### src/rtl/pipe_ctrl_pkg.sv
// pipe_ctrl_pkg: shared sequencer states, forwarding bundle and default widths.
// Imported by pipe_ctrl and pipe_hazard_cmp.
package pipe_ctrl_pkg;

  localparam int unsigned REG_AW_DEF      = 5;
  localparam int unsigned MDU_MAX_CYC_DEF = 64;
  localparam int unsigned PERF_W_DEF      = 32;

  typedef enum logic [1:0] {
    ST_RUN      = 2'd0,
    ST_LDUSE    = 2'd1,
    ST_MDU_BUSY = 2'd2
  } state_e;

  typedef struct packed {
    logic ex_rs1;
    logic ex_rs2;
    logic ls_rs1;
    logic ls_rs2;
  } fwd_t;

endpackage

### src/rtl/pipe_hazard_cmp.sv
// pipe_hazard_cmp: rs-vs-rd match for one source operand against EX and LS.
// In: rs_ren_i/rs_addr_i, ex_wen_i/ex_rd_i, ls_wen_i/ls_rd_i. Out: ex_hit_o, ls_hit_o.
module pipe_hazard_cmp
  import pipe_ctrl_pkg::*;
#(
  parameter int unsigned REG_AW = REG_AW_DEF
) (
  input  logic              rs_ren_i,
  input  logic [REG_AW-1:0] rs_addr_i,
  input  logic              ex_wen_i,
  input  logic [REG_AW-1:0] ex_rd_i,
  input  logic              ls_wen_i,
  input  logic [REG_AW-1:0] ls_rd_i,
  output logic              ex_hit_o,
  output logic              ls_hit_o
);

  logic ex_m;
  logic ls_m;

  // x0 is hardwired; a non-zero rd is required so x0 never matches
  assign ex_m = rs_ren_i & ex_wen_i & (ex_rd_i != '0)
              & (rs_addr_i == ex_rd_i);
  assign ls_m = rs_ren_i & ls_wen_i & (ls_rd_i != '0)
              & (rs_addr_i == ls_rd_i);

  // the younger producer in EX wins over LS
  assign ex_hit_o = ex_m;
  assign ls_hit_o = ls_m & ~ex_m;

endmodule

### src/rtl/pipe_ctrl.sv
// pipe_ctrl: execute-stage sequencer -- registered forwarding selects, load-use
// stall, MDU start/done sequencing with watchdog, redirect flush.
// In: clock, reset (sync, high), ID operand info, EX/LS rd info, i_redirect,
// i_mdu_done. Out: o_fwd_*, o_stall_if/id/ex, o_flush_id/ex, o_mdu_start,
// o_mdu_err. Macro PIPE_CTRL_PERF_EN adds o_cnt_lduse/o_cnt_mdu/o_cnt_flush.
module pipe_ctrl
  import pipe_ctrl_pkg::*;
#(
  parameter int unsigned REG_AW      = REG_AW_DEF,
  parameter int unsigned MDU_MAX_CYC = MDU_MAX_CYC_DEF,
  parameter int unsigned PERF_W      = PERF_W_DEF
) (
  input  logic              clock,
  input  logic              reset,
  input  logic              i_id_valid,
  input  logic              i_id_rs1_ren,
  input  logic              i_id_rs2_ren,
  input  logic [REG_AW-1:0] i_id_rs1_addr,
  input  logic [REG_AW-1:0] i_id_rs2_addr,
  input  logic              i_id_is_mdu,
  input  logic              i_ex_rd_wen,
  input  logic [REG_AW-1:0] i_ex_rd_addr,
  input  logic              i_ex_mem_read,
  input  logic              i_ls_rd_wen,
  input  logic [REG_AW-1:0] i_ls_rd_addr,
  input  logic              i_redirect,
  input  logic              i_mdu_done,
  output logic              o_fwd_ex_rs1,
  output logic              o_fwd_ex_rs2,
  output logic              o_fwd_ls_rs1,
  output logic              o_fwd_ls_rs2,
  output logic              o_stall_if,
  output logic              o_stall_id,
  output logic              o_stall_ex,
  output logic              o_flush_id,
  output logic              o_flush_ex,
  output logic              o_mdu_start,
`ifdef PIPE_CTRL_PERF_EN
  output logic [PERF_W-1:0] o_cnt_lduse,
  output logic [PERF_W-1:0] o_cnt_mdu,
  output logic [PERF_W-1:0] o_cnt_flush,
`endif
  output logic              o_mdu_err
);

  localparam int unsigned CNT_W = $clog2(MDU_MAX_CYC);
  localparam logic [CNT_W-1:0] CNT_LAST = CNT_W'(MDU_MAX_CYC - 1);

  if (MDU_MAX_CYC < 2 || PERF_W < 1) begin : g_bad_cfg
    $error("pipe_ctrl: need MDU_MAX_CYC >= 2 and PERF_W >= 1");
  end

  state_e           state_q, state_d;
  logic [CNT_W-1:0] cnt_q, cnt_d;
  logic             err_q, err_d;
  fwd_t             fwd_q, fwd_d;

  logic ex_hit1, ls_hit1;
  logic ex_hit2, ls_hit2;
  logic ld_use;

  logic stall_if, stall_id, stall_ex;
  logic flush_id, flush_ex;
  logic mdu_start;

  pipe_hazard_cmp #(.REG_AW(REG_AW)) u_cmp_rs1 (
    .rs_ren_i  (i_id_rs1_ren),
    .rs_addr_i (i_id_rs1_addr),
    .ex_wen_i  (i_ex_rd_wen),
    .ex_rd_i   (i_ex_rd_addr),
    .ls_wen_i  (i_ls_rd_wen),
    .ls_rd_i   (i_ls_rd_addr),
    .ex_hit_o  (ex_hit1),
    .ls_hit_o  (ls_hit1)
  );

  pipe_hazard_cmp #(.REG_AW(REG_AW)) u_cmp_rs2 (
    .rs_ren_i  (i_id_rs2_ren),
    .rs_addr_i (i_id_rs2_addr),
    .ex_wen_i  (i_ex_rd_wen),
    .ex_rd_i   (i_ex_rd_addr),
    .ls_wen_i  (i_ls_rd_wen),
    .ls_rd_i   (i_ls_rd_addr),
    .ex_hit_o  (ex_hit2),
    .ls_hit_o  (ls_hit2)
  );

  assign ld_use = i_id_valid & i_ex_mem_read
                & (ex_hit1 | ex_hit2);

  assign fwd_d = '{
    ex_rs1: ex_hit1,
    ex_rs2: ex_hit2,
    ls_rs1: ls_hit1,
    ls_rs2: ls_hit2
  };

  always_comb begin
    state_d   = state_q;
    cnt_d     = cnt_q;
    err_d     = err_q;
    stall_if  = 1'b0;
    stall_id  = 1'b0;
    stall_ex  = 1'b0;
    flush_id  = 1'b0;
    flush_ex  = 1'b0;
    mdu_start = 1'b0;
    unique case (state_q)
      ST_RUN, ST_LDUSE: begin
        cnt_d = '0;
        if (i_redirect) begin
          flush_id = 1'b1;
          flush_ex = 1'b1;
          state_d  = ST_RUN;
        end else if (state_q == ST_RUN && ld_use) begin
          stall_if = 1'b1;
          stall_id = 1'b1;
          flush_ex = 1'b1;
          state_d  = ST_LDUSE;
        end else if (state_q == ST_RUN
                     && i_id_valid && i_id_is_mdu) begin
          state_d = ST_MDU_BUSY;
        end else begin
          state_d = ST_RUN;
        end
      end
      ST_MDU_BUSY: begin
        // counter is cleared on entry, so zero marks the launch cycle
        mdu_start = (cnt_q == '0);
        if (i_mdu_done) begin
          state_d = ST_RUN;
          cnt_d   = '0;
        end else begin
          stall_if = 1'b1;
          stall_id = 1'b1;
          stall_ex = 1'b1;
          if (cnt_q == CNT_LAST) begin
            err_d   = 1'b1;
            state_d = ST_RUN;
            cnt_d   = '0;
          end else begin
            cnt_d = cnt_q + 1'b1;
          end
        end
      end
      default: begin
        state_d = ST_RUN;
        cnt_d   = '0;
      end
    endcase
  end

  always_ff @(posedge clock) begin
    if (reset) begin
      state_q <= ST_RUN;
      cnt_q   <= '0;
      err_q   <= 1'b0;
    end else begin
      state_q <= state_d;
      cnt_q   <= cnt_d;
      err_q   <= err_d;
    end
  end

  // selects travel with the instruction entering EX
  always_ff @(posedge clock) begin
    if (reset) begin
      fwd_q <= '0;
    end else if (flush_ex) begin
      fwd_q <= '0;
    end else if (!stall_ex && !stall_id) begin
      fwd_q <= fwd_d;
    end
  end

  // the MDU owns EX while busy; a redirect then is illegal and ignored
  a_no_redirect_busy : assert property (
    @(posedge clock) disable iff (reset)
    (state_q == ST_MDU_BUSY) |-> !i_redirect
  );

  assign o_fwd_ex_rs1 = fwd_q.ex_rs1;
  assign o_fwd_ex_rs2 = fwd_q.ex_rs2;
  assign o_fwd_ls_rs1 = fwd_q.ls_rs1;
  assign o_fwd_ls_rs2 = fwd_q.ls_rs2;
  assign o_stall_if   = stall_if;
  assign o_stall_id   = stall_id;
  assign o_stall_ex   = stall_ex;
  assign o_flush_id   = flush_id;
  assign o_flush_ex   = flush_ex;
  assign o_mdu_start  = mdu_start;
  assign o_mdu_err    = err_q;

`ifdef PIPE_CTRL_PERF_EN
  logic [PERF_W-1:0] cnt_lduse_q, cnt_mdu_q, cnt_flush_q;
  logic              inc_lduse, inc_mdu, inc_flush;

  // LDUSE is only entered from RUN, so state_d marks each entry
  assign inc_lduse = (state_d == ST_LDUSE);
  assign inc_mdu   = (state_q == ST_MDU_BUSY);
  assign inc_flush = flush_id;

  always_ff @(posedge clock) begin
    if (reset) begin
      cnt_lduse_q <= '0;
      cnt_mdu_q   <= '0;
      cnt_flush_q <= '0;
    end else begin
      if (inc_lduse && !(&cnt_lduse_q))
        cnt_lduse_q <= cnt_lduse_q + 1'b1;
      if (inc_mdu && !(&cnt_mdu_q))
        cnt_mdu_q <= cnt_mdu_q + 1'b1;
      if (inc_flush && !(&cnt_flush_q))
        cnt_flush_q <= cnt_flush_q + 1'b1;
    end
  end

  assign o_cnt_lduse = cnt_lduse_q;
  assign o_cnt_mdu   = cnt_mdu_q;
  assign o_cnt_flush = cnt_flush_q;
`endif

endmodule

### config.mk
export PLATFORM = asap7
export DESIGN_NAME = pipe_ctrl
export DESIGN_NICKNAME = d
export VERILOG_FILES = /design/src/rtl/pipe_ctrl_pkg.sv /design/src/rtl/pipe_hazard_cmp.sv /design/src/rtl/pipe_ctrl.sv
export SDC_FILE = /design/constraint.sdc
export NUM_CORES = 1
export LEC_CHECK = 0
export BUFFER_PORTS_ARGS = -buffer_cell BUFx2_ASAP7_75t_R
export CORE_ASPECT_RATIO = 1.75
export CORE_UTILIZATION = 32
export CORNER = BC
export CTS_CLUSTER_DIAMETER = 8
export DETAILED_ROUTE_END_ITERATION = 16
export PLACE_DENSITY = 0.66
export SLEW_MARGIN = 0
export SYNTH_ARGS = -nofsm -noshare
export SYNTH_HDL_FRONTEND = slang
export SYNTH_SLANG_ARGS = --single-unit
### constraint.sdc
# times in ps, capacitances in fF
create_clock -name clock -period 205 [get_ports clock]
set_clock_uncertainty 5 [all_clocks]
set_input_delay 20.5 -clock clock [delete_from_list [all_inputs] [get_ports clock]]
set_output_delay 20.5 -clock clock [all_outputs]
set_load 2 [all_outputs]
==> metrics.json, run 1 <==
{
  "run_status": "finished, final reports clean",
  "global_route_wire_length_before_repair_um": 536,
  "drt_pre_antenna_iters": 2,
  "vias": 1147,
  "final.fill_count": 237,
  "cpPeakStageDelay_ps": 44,
  "post_synth_and_or_nand_nor_area_fraction_pct": 25.8,
  "reg2reg_from": "state_q[1]",
  "terminus_of_the_critical_flop_to_flop_path": "o_fwd_ls_rs2",
  "top_library_cells_by_usage_in_the_layout_fill_and_taps_aside": "BUFx2_ASAP7_75t_R, INVx1_ASAP7_75t_R, DFFHQNx1_ASAP7_75t_R",
  "synth-compound-area-share_pct": 17.5,
  "synth.top_cells.by_area": "DFFHQNx1_ASAP7_75t_R, XNOR2x2_ASAP7_75t_R, XOR2x2_ASAP7_75t_R, OA21x2_ASAP7_75t_R, AOI211x1_ASAP7_75t_R",
  "dp.final_hpwl_um": 277,
  "cts_root_buffer": "BUFx2_ASAP7_75t_R",
  "max_cap_viol_count": 0,
  "cp_cell_sequence": "AND4x1 -> AND3x4 -> OA21x2 -> OR2x6 -> BUFx4f",
  "max_buffers_root_to_sink": 2,
  "synthXorXnorAreaFrac_pct": 23.9,
  "drt_first_iter_violations": 22,
  "m2Wirelength_um": 100,
  "drc_viols": 0,
  "area.growth.synth_to_final_pct": 41.9,
  "via_count_of_the_first_global_routing_pass": 1231,
  "synth.top_cell.area_share_pct": 26.9,
  "crit_arrival_ps": 174,
  "hold_start": "reset",
  "synth_seq_cells": 13,
  "floorplan.initialDensity_pct": 32.9,
  "yosysWarningCount": 1,
  "max_slew_margin_pct": 88.1,
  "maximum_number_of_pins_on_one_net_before_global_route_repair": 12,
  "timing.critical_path.to_type": "output pin",
  "postSynthAreaPerCell_um2": 0.132,
  "areal_power_density_over_the_cells_nw_per_um2": 11100,
  "wl_m4_um": 34,
  "tns_ps": 0,
  "die_height_um": 10.8,
  "syn-instance-count": 107,
  "number_of_cells_on_the_worst_reg_to_reg_path": 6,
  "min_to": "o_mdu_err",
  "totalPowerFinal_uw": 222,
  "timing.final.hold_violations": 0,
  "synth_fa_ha_area_share_pct": 0,
  "drt-total-wl_um": 319,
  "period_needed_ps": 199,
  "synth.net_count": 138,
  "syn-cell-area_um2": 14.1,
  "number_of_sinks_on_the_clock_net": 13,
  "worst-slew-pin-transition_ps": 38.1,
  "critPathRequiredTime_ps": 180,
  "min_period_over_period_pct": 97.3,
  "die_footprint_um2": 75.7,
  "post_drt_via_cell_ratio": 5.17,
  "worstSkewPairLatency_ps": 31,
  "final_common_cell": "BUFx2_ASAP7_75t_R",
  "reg2reg_slack_ps": 33,
  "diode_count": 0,
  "groute.usage.overall_pct": 5.50,
  "cts_buffers": 3,
  "unique_cell_type_count_in_the_yosys_netlist": 28,
  "maxClockFrequency_mhz": 5010,
  "row_count": 32,
  "cts.reportedPaths.clkPinSlew_ps": 17,
  "report.final.setup_viol": 0,
  "slowest_stage": "DFFHQNx1_ASAP7_75t_R",
  "max-vdd-ir-drop_mv": 4.78,
  "residual_overflow_from_global_routing": 0,
  "final_layout_size_suffix_gt1_share_pct": 62.0,
  "synth_seq_area_share_pct": 26.9,
  "cts.htree.levels": 1,
  "start_kind": "register",
  "combinational_family_with_the_most_area_after_synthesis": "simple AND/OR/NAND/NOR gates",
  "finalNetCount": 190,
  "die_w_um": 7.02,
  "count_of_buffers_from_port_buffering": 41,
  "wl_m3_um": 175,
  "critical_path.max_fanout": 3,
  "floorplan.core_area_um2": 42.9,
  "critical_setup_path_kind": "reg2out",
  "routed_wire_length_per_instance_um": 1.44,
  "final_max_slew_viols": 0,
  "timing.hold.worst_path_depth": 3,
  "route.antenna.remaining_nets": 0,
  "cts_tree": "built",
  "floorplan.io_pins": 42,
  "post-synth-top-area-cell": "DFFHQNx1_ASAP7_75t_R",
  "rsz_0062_raised_after_global_routing": "no",
  "static-leakage-power_uw": 0.0133,
  "place.gp.congestion": 0.543,
  "tightest_hold_check_type": "in2reg"
}
==> Yosys cell counts <==
| cell type | n |
|---|---|
| XOR2x2_ASAP7_75t_R | 10 |
| AND2x2_ASAP7_75t_R | 4 |
| OAI21x1_ASAP7_75t_R | 1 |
| XNOR2x2_ASAP7_75t_R | 11 |
| NOR2x1_ASAP7_75t_R | 1 |
| AO21x1_ASAP7_75t_R | 1 |
| BUFx2_ASAP7_75t_R | 1 |
| OR2x2_ASAP7_75t_R | 3 |
| OR3x1_ASAP7_75t_R | 3 |
| OAI22x1_ASAP7_75t_R | 1 |
| OR4x1_ASAP7_75t_R | 3 |
| NAND2x1_ASAP7_75t_R | 4 |
| AOI21x1_ASAP7_75t_R | 2 |
| AND4x2_ASAP7_75t_R | 2 |
| DFFHQNx1_ASAP7_75t_R | 13 |
| AND5x1_ASAP7_75t_R | 2 |
| OR2x4_ASAP7_75t_R | 1 |
| OA211x2_ASAP7_75t_R | 1 |
| AND4x1_ASAP7_75t_R | 4 |
| AND3x1_ASAP7_75t_R | 6 |
| INVx1_ASAP7_75t_R | 13 |
| AOI211x1_ASAP7_75t_R | 4 |
| OA21x2_ASAP7_75t_R | 9 |
| OA22x2_ASAP7_75t_R | 1 |
| BUFx4f_ASAP7_75t_R | 1 |
| BUFx3_ASAP7_75t_R | 1 |
| NOR3x1_ASAP7_75t_R | 1 |
| OR5x1_ASAP7_75t_R | 3 |
==> per-stage QoR <==
step                cells  hold WS (ps)  instance area, um^2  util (%)  worst slack, ps
finish                222          5.75                 20.0      46.7             5.50
detailed placement    213          28.6                 19.0      44.4             11.0
floorplan             107          10.2                 14.1         -             16.4
CTS                   221          4.89                 19.8      46.1            0.379
global placement      213          28.5                 19.0      44.4             11.6
global route          222          4.43                 20.0      46.7             1.19
==> logic make-up after synthesis <==
kind of cell              after synthesis
AOI/OAI and AO/OA                      20
xor gates and xnor gates               21
buffers and inverters                  16
DFF                                    13
and+or+nand+nor                        37
==> sequential cells by signal, indices dropped and copies added, names as in the netlist <==
signal,flops
cnt_q,6
o_fwd_ls_rs1,1
o_mdu_err,1
o_fwd_ex_rs2,1
state_q,2
o_fwd_ls_rs2,1
o_fwd_ex_rs1,1
==> worst max-delay path, delay by kind of cell (launching register included) <==
kind | cells | cell delay (ps)
AND/OR/NAND/NOR | 3 | 67
flip-flops | 1 | 44
AO/OA/AOI/OAI | 1 | 18
buffers and inverters | 1 | 13
==> worst max path at each step <==
stage / start / end / slack, ps
3_3_place_gp: i_ex_rd_addr[3] / o_stall_if / 12
5_1_grt: state_q[1] / o_stall_id / 1
4_1_cts: state_q[0] / o_stall_if / 0.4
2_1_floorplan: state_q[1] / o_stall_if / 16
6_report: state_q[1] / o_stall_id / 6
3_5_place_dp: i_ex_rd_addr[2] / o_stall_if / 11
==> where the power goes <==
| group | total [uW] | internal, uW | switching, uW | leakage, uW |
|---|---|---|---|---|
| Clock | 57.2 | 25.9 | 31.3 | 0.000174 |
| Combinational | 68.3 | 42.8 | 25.5 | 0.0110 |
| Sequential | 96.6 | 96.1 | 0.461 | 0.00214 |
==> what timing repair did <==
| item | in CTS | in global routing |
|---|---|---|
| setup buffers | 3 | 1 |
| pin swaps | 1 | 2 |
| gates resized for setup | 2 | 6 |
| hold buffers | 1 | 0 |
| endpoints found under the setup margin | 2 | 2 |
| cloned | 0 | 0 |
| hold endpoints to repair | 1 | 0 |
==> layer usage <==
layer	GRT usage [%]	share of wire, %	vias to the layer above
M1	-	-	476
M2	9.06	31	588
M3	12.5	55	71
M4	3.17	11	12
M5	1.90	2.8	0
M6	0	0	0
M7	0	0	-
==> area by class of cell <==
class	count	area, um^2	area share, %
clock buffers	4	0.292	1.46
inverters	13	0.569	2.84
multi-input cells	78	9.67	48.3
flip-flops and latches	13	3.79	18.9
well taps	64	1.87	9.32
repair buffers	50	3.85	19.2
Power figures use the tool's default switching activity.
==> inputs of run 2 (changes only) <==
--- a/config.mk
+++ b/config.mk
@@ -11,7 +11,8 @@
 export CORNER = BC
 export CTS_CLUSTER_DIAMETER = 8
 export DETAILED_ROUTE_END_ITERATION = 16
-export PLACE_DENSITY = 0.66
+export PLACE_DENSITY = 0.54
+export REMOVE_ABC_BUFFERS = 1
 export SLEW_MARGIN = 0
 export SYNTH_ARGS = -nofsm -noshare
 export SYNTH_HDL_FRONTEND = slang
==> metrics.json, run 2 (synthesis gave the netlist of run 1 again) <==
{
  "routed_wire_length_per_instance_um": 1.46,
  "max_cap_viol_count": 0,
  "drt-total-wl_um": 324,
  "drc_viols": 0,
  "critPathRequiredTime_ps": 180,
  "top_library_cells_by_usage_in_the_layout_fill_and_taps_aside": "BUFx2_ASAP7_75t_R, INVx1_ASAP7_75t_R, DFFHQNx1_ASAP7_75t_R",
  "number_of_sinks_on_the_clock_net": 13,
  "post-place-cells": 213,
  "timing.hold.worst_path_depth": 3,
  "groute.usage.overall_pct": 5.62,
  "totalPowerFinal_uw": 222,
  "via_count_of_the_first_global_routing_pass": 1251,
  "worstSetupStartpoint": "state_q[1]",
  "worstSkewPairLatency_ps": 30,
  "tns_ps": 0,
  "max-vdd-ir-drop_mv": 4.08,
  "post_drt_via_cell_ratio": 5.06,
  "cts_tree": "built",
  "reg2reg_from": "state_q[1]",
  "floorplan.core_area_um2": 42.9,
  "tightest_hold_check_type": "in2reg",
  "die_w_um": 7.02,
  "largest_register_ff_count": 6,
  "crit_arrival_ps": 174,
  "floorplan.initialDensity_pct": 32.9,
  "drt_first_iter_violations": 9,
  "reg2reg_slack_ps": 33,
  "static-leakage-power_uw": 0.0133,
  "finalNetCount": 190,
  "cts_buffers": 3,
  "start_kind": "register",
  "dp.final_hpwl_um": 290,
  "min_to": "o_mdu_err",
  "rsz_0062_raised_after_global_routing": "no",
  "terminus_of_the_critical_flop_to_flop_path": "o_fwd_ls_rs2",
  "timing.critical_path.to_type": "output pin",
  "area.growth.synth_to_final_pct": 41.9,
  "diode_count": 0,
  "regMostFlops": "cnt_q",
  "final_layout_size_suffix_gt1_share_pct": 62.0,
  "run_status": "finished, final reports clean",
  "maxClockFrequency_mhz": 5020,
  "worst_hold_slack_ps": 4.61,
  "period_needed_ps": 199,
  "report.final.setup_viol": 0,
  "die_footprint_um2": 75.7,
  "critical_path.max_fanout": 3,
  "timing.final.hold_violations": 0,
  "route.antenna.remaining_nets": 0,
  "cts.reportedPaths.clkPinSlew_ps": 18,
  "floorplan.io_pins": 42,
  "drt_pre_antenna_iters": 3,
  "row_count": 32,
  "count_of_buffers_from_port_buffering": 41,
  "min_period_over_period_pct": 97.1,
  "largestRegisters": "cnt_q x6, state_q x2",
  "maximum_number_of_pins_on_one_net_before_global_route_repair": 12,
  "cts.htree.levels": 1,
  "vias": 1124,
  "max_slew_margin_pct": 88.1,
  "critical_setup_path_kind": "reg2out",
  "final_common_cell": "BUFx2_ASAP7_75t_R",
  "worst-slew-pin-transition_ps": 38.0,
  "hold_start": "reset",
  "global_route_wire_length_before_repair_um": 536,
  "cts_root_buffer": "BUFx2_ASAP7_75t_R",
  "number_of_cells_on_the_worst_reg_to_reg_path": 6,
  "final_core_util_pct": 46.7,
  "areal_power_density_over_the_cells_nw_per_um2": 11100,
  "die_height_um": 10.8,
  "place.gp.congestion": 0.525,
  "layoutNonFillerInstCount": 222,
  "max_buffers_root_to_sink": 2,
  "final_max_slew_viols": 0,
  "residual_overflow_from_global_routing": 0
}
[run 2: repair_timing]
item | 4_1_cts | 5_1_grt
endpoints found under the hold margin | 1 | 0
setup buffers | 3 | 1
resized for setup | 3 | 5
setup endpoints to repair | 2 | 2
hold buffers | 1 | 0
pin swaps | 1 | 2
[run 2: routing by layer]
| metal | part of all wire, % | routed length [um] | track usage, % | up-vias |
|---|---|---|---|---|
| M6 | 0 | 0 | 0 | 0 |
| M4 | 7.4 | 24 | 2.46 | 18 |
| M3 | 58 | 189 | 14.1 | 55 |
| M5 | 5.6 | 18 | 2.46 | 0 |
| M7 | 0 | 0 | 0 | - |
| M1 | - | - | - | 476 |
| M2 | 28 | 91 | 7.89 | 575 |
[run 2: final cells by class]
type                       instances  area (um^2)
sequential                        13         3.79
timing repair buffer              50         3.85
tap                               64         1.87
multi-input combinational         78         9.67
fill                             257         22.9
inverter                          13        0.569
clock buffer                       4        0.292
[run 2: how the worst max path moves through the flow]
stage	to	cells past startpoint
2_1_floorplan	o_fwd_ls_rs1	5
3_3_place_gp	o_stall_if	7
3_5_place_dp	o_stall_id	7
4_1_cts	o_stall_id	5
5_1_grt	o_stall_if	5
6_report	o_stall_if	5
[run 2: critical path, cell delays in order (launching register included)]
cell and delay (ps):
DFFHQNx1_ASAP7_75t_R 44, AND4x1_ASAP7_75t_R 29, AND3x4_ASAP7_75t_R 22, OA21x2_ASAP7_75t_R 18
OR2x6_ASAP7_75t_R 17, BUFx4f_ASAP7_75t_R 13
[run 2: where the power goes]
group | switching, uW | internal, uW
logic | 25.2 | 42.8
clock network | 31.7 | 26.0
registers | 0.456 | 96.1
[run 2: metrics by stage]
stage,setup WS (ps),area (um^2)
after floorplan,22.5,13.8
after global placement,11.3,19.0
after detailed placement,11.3,19.0
after CTS,0.763,19.8
after global routing,0.644,20.0
final,5.90,20.0
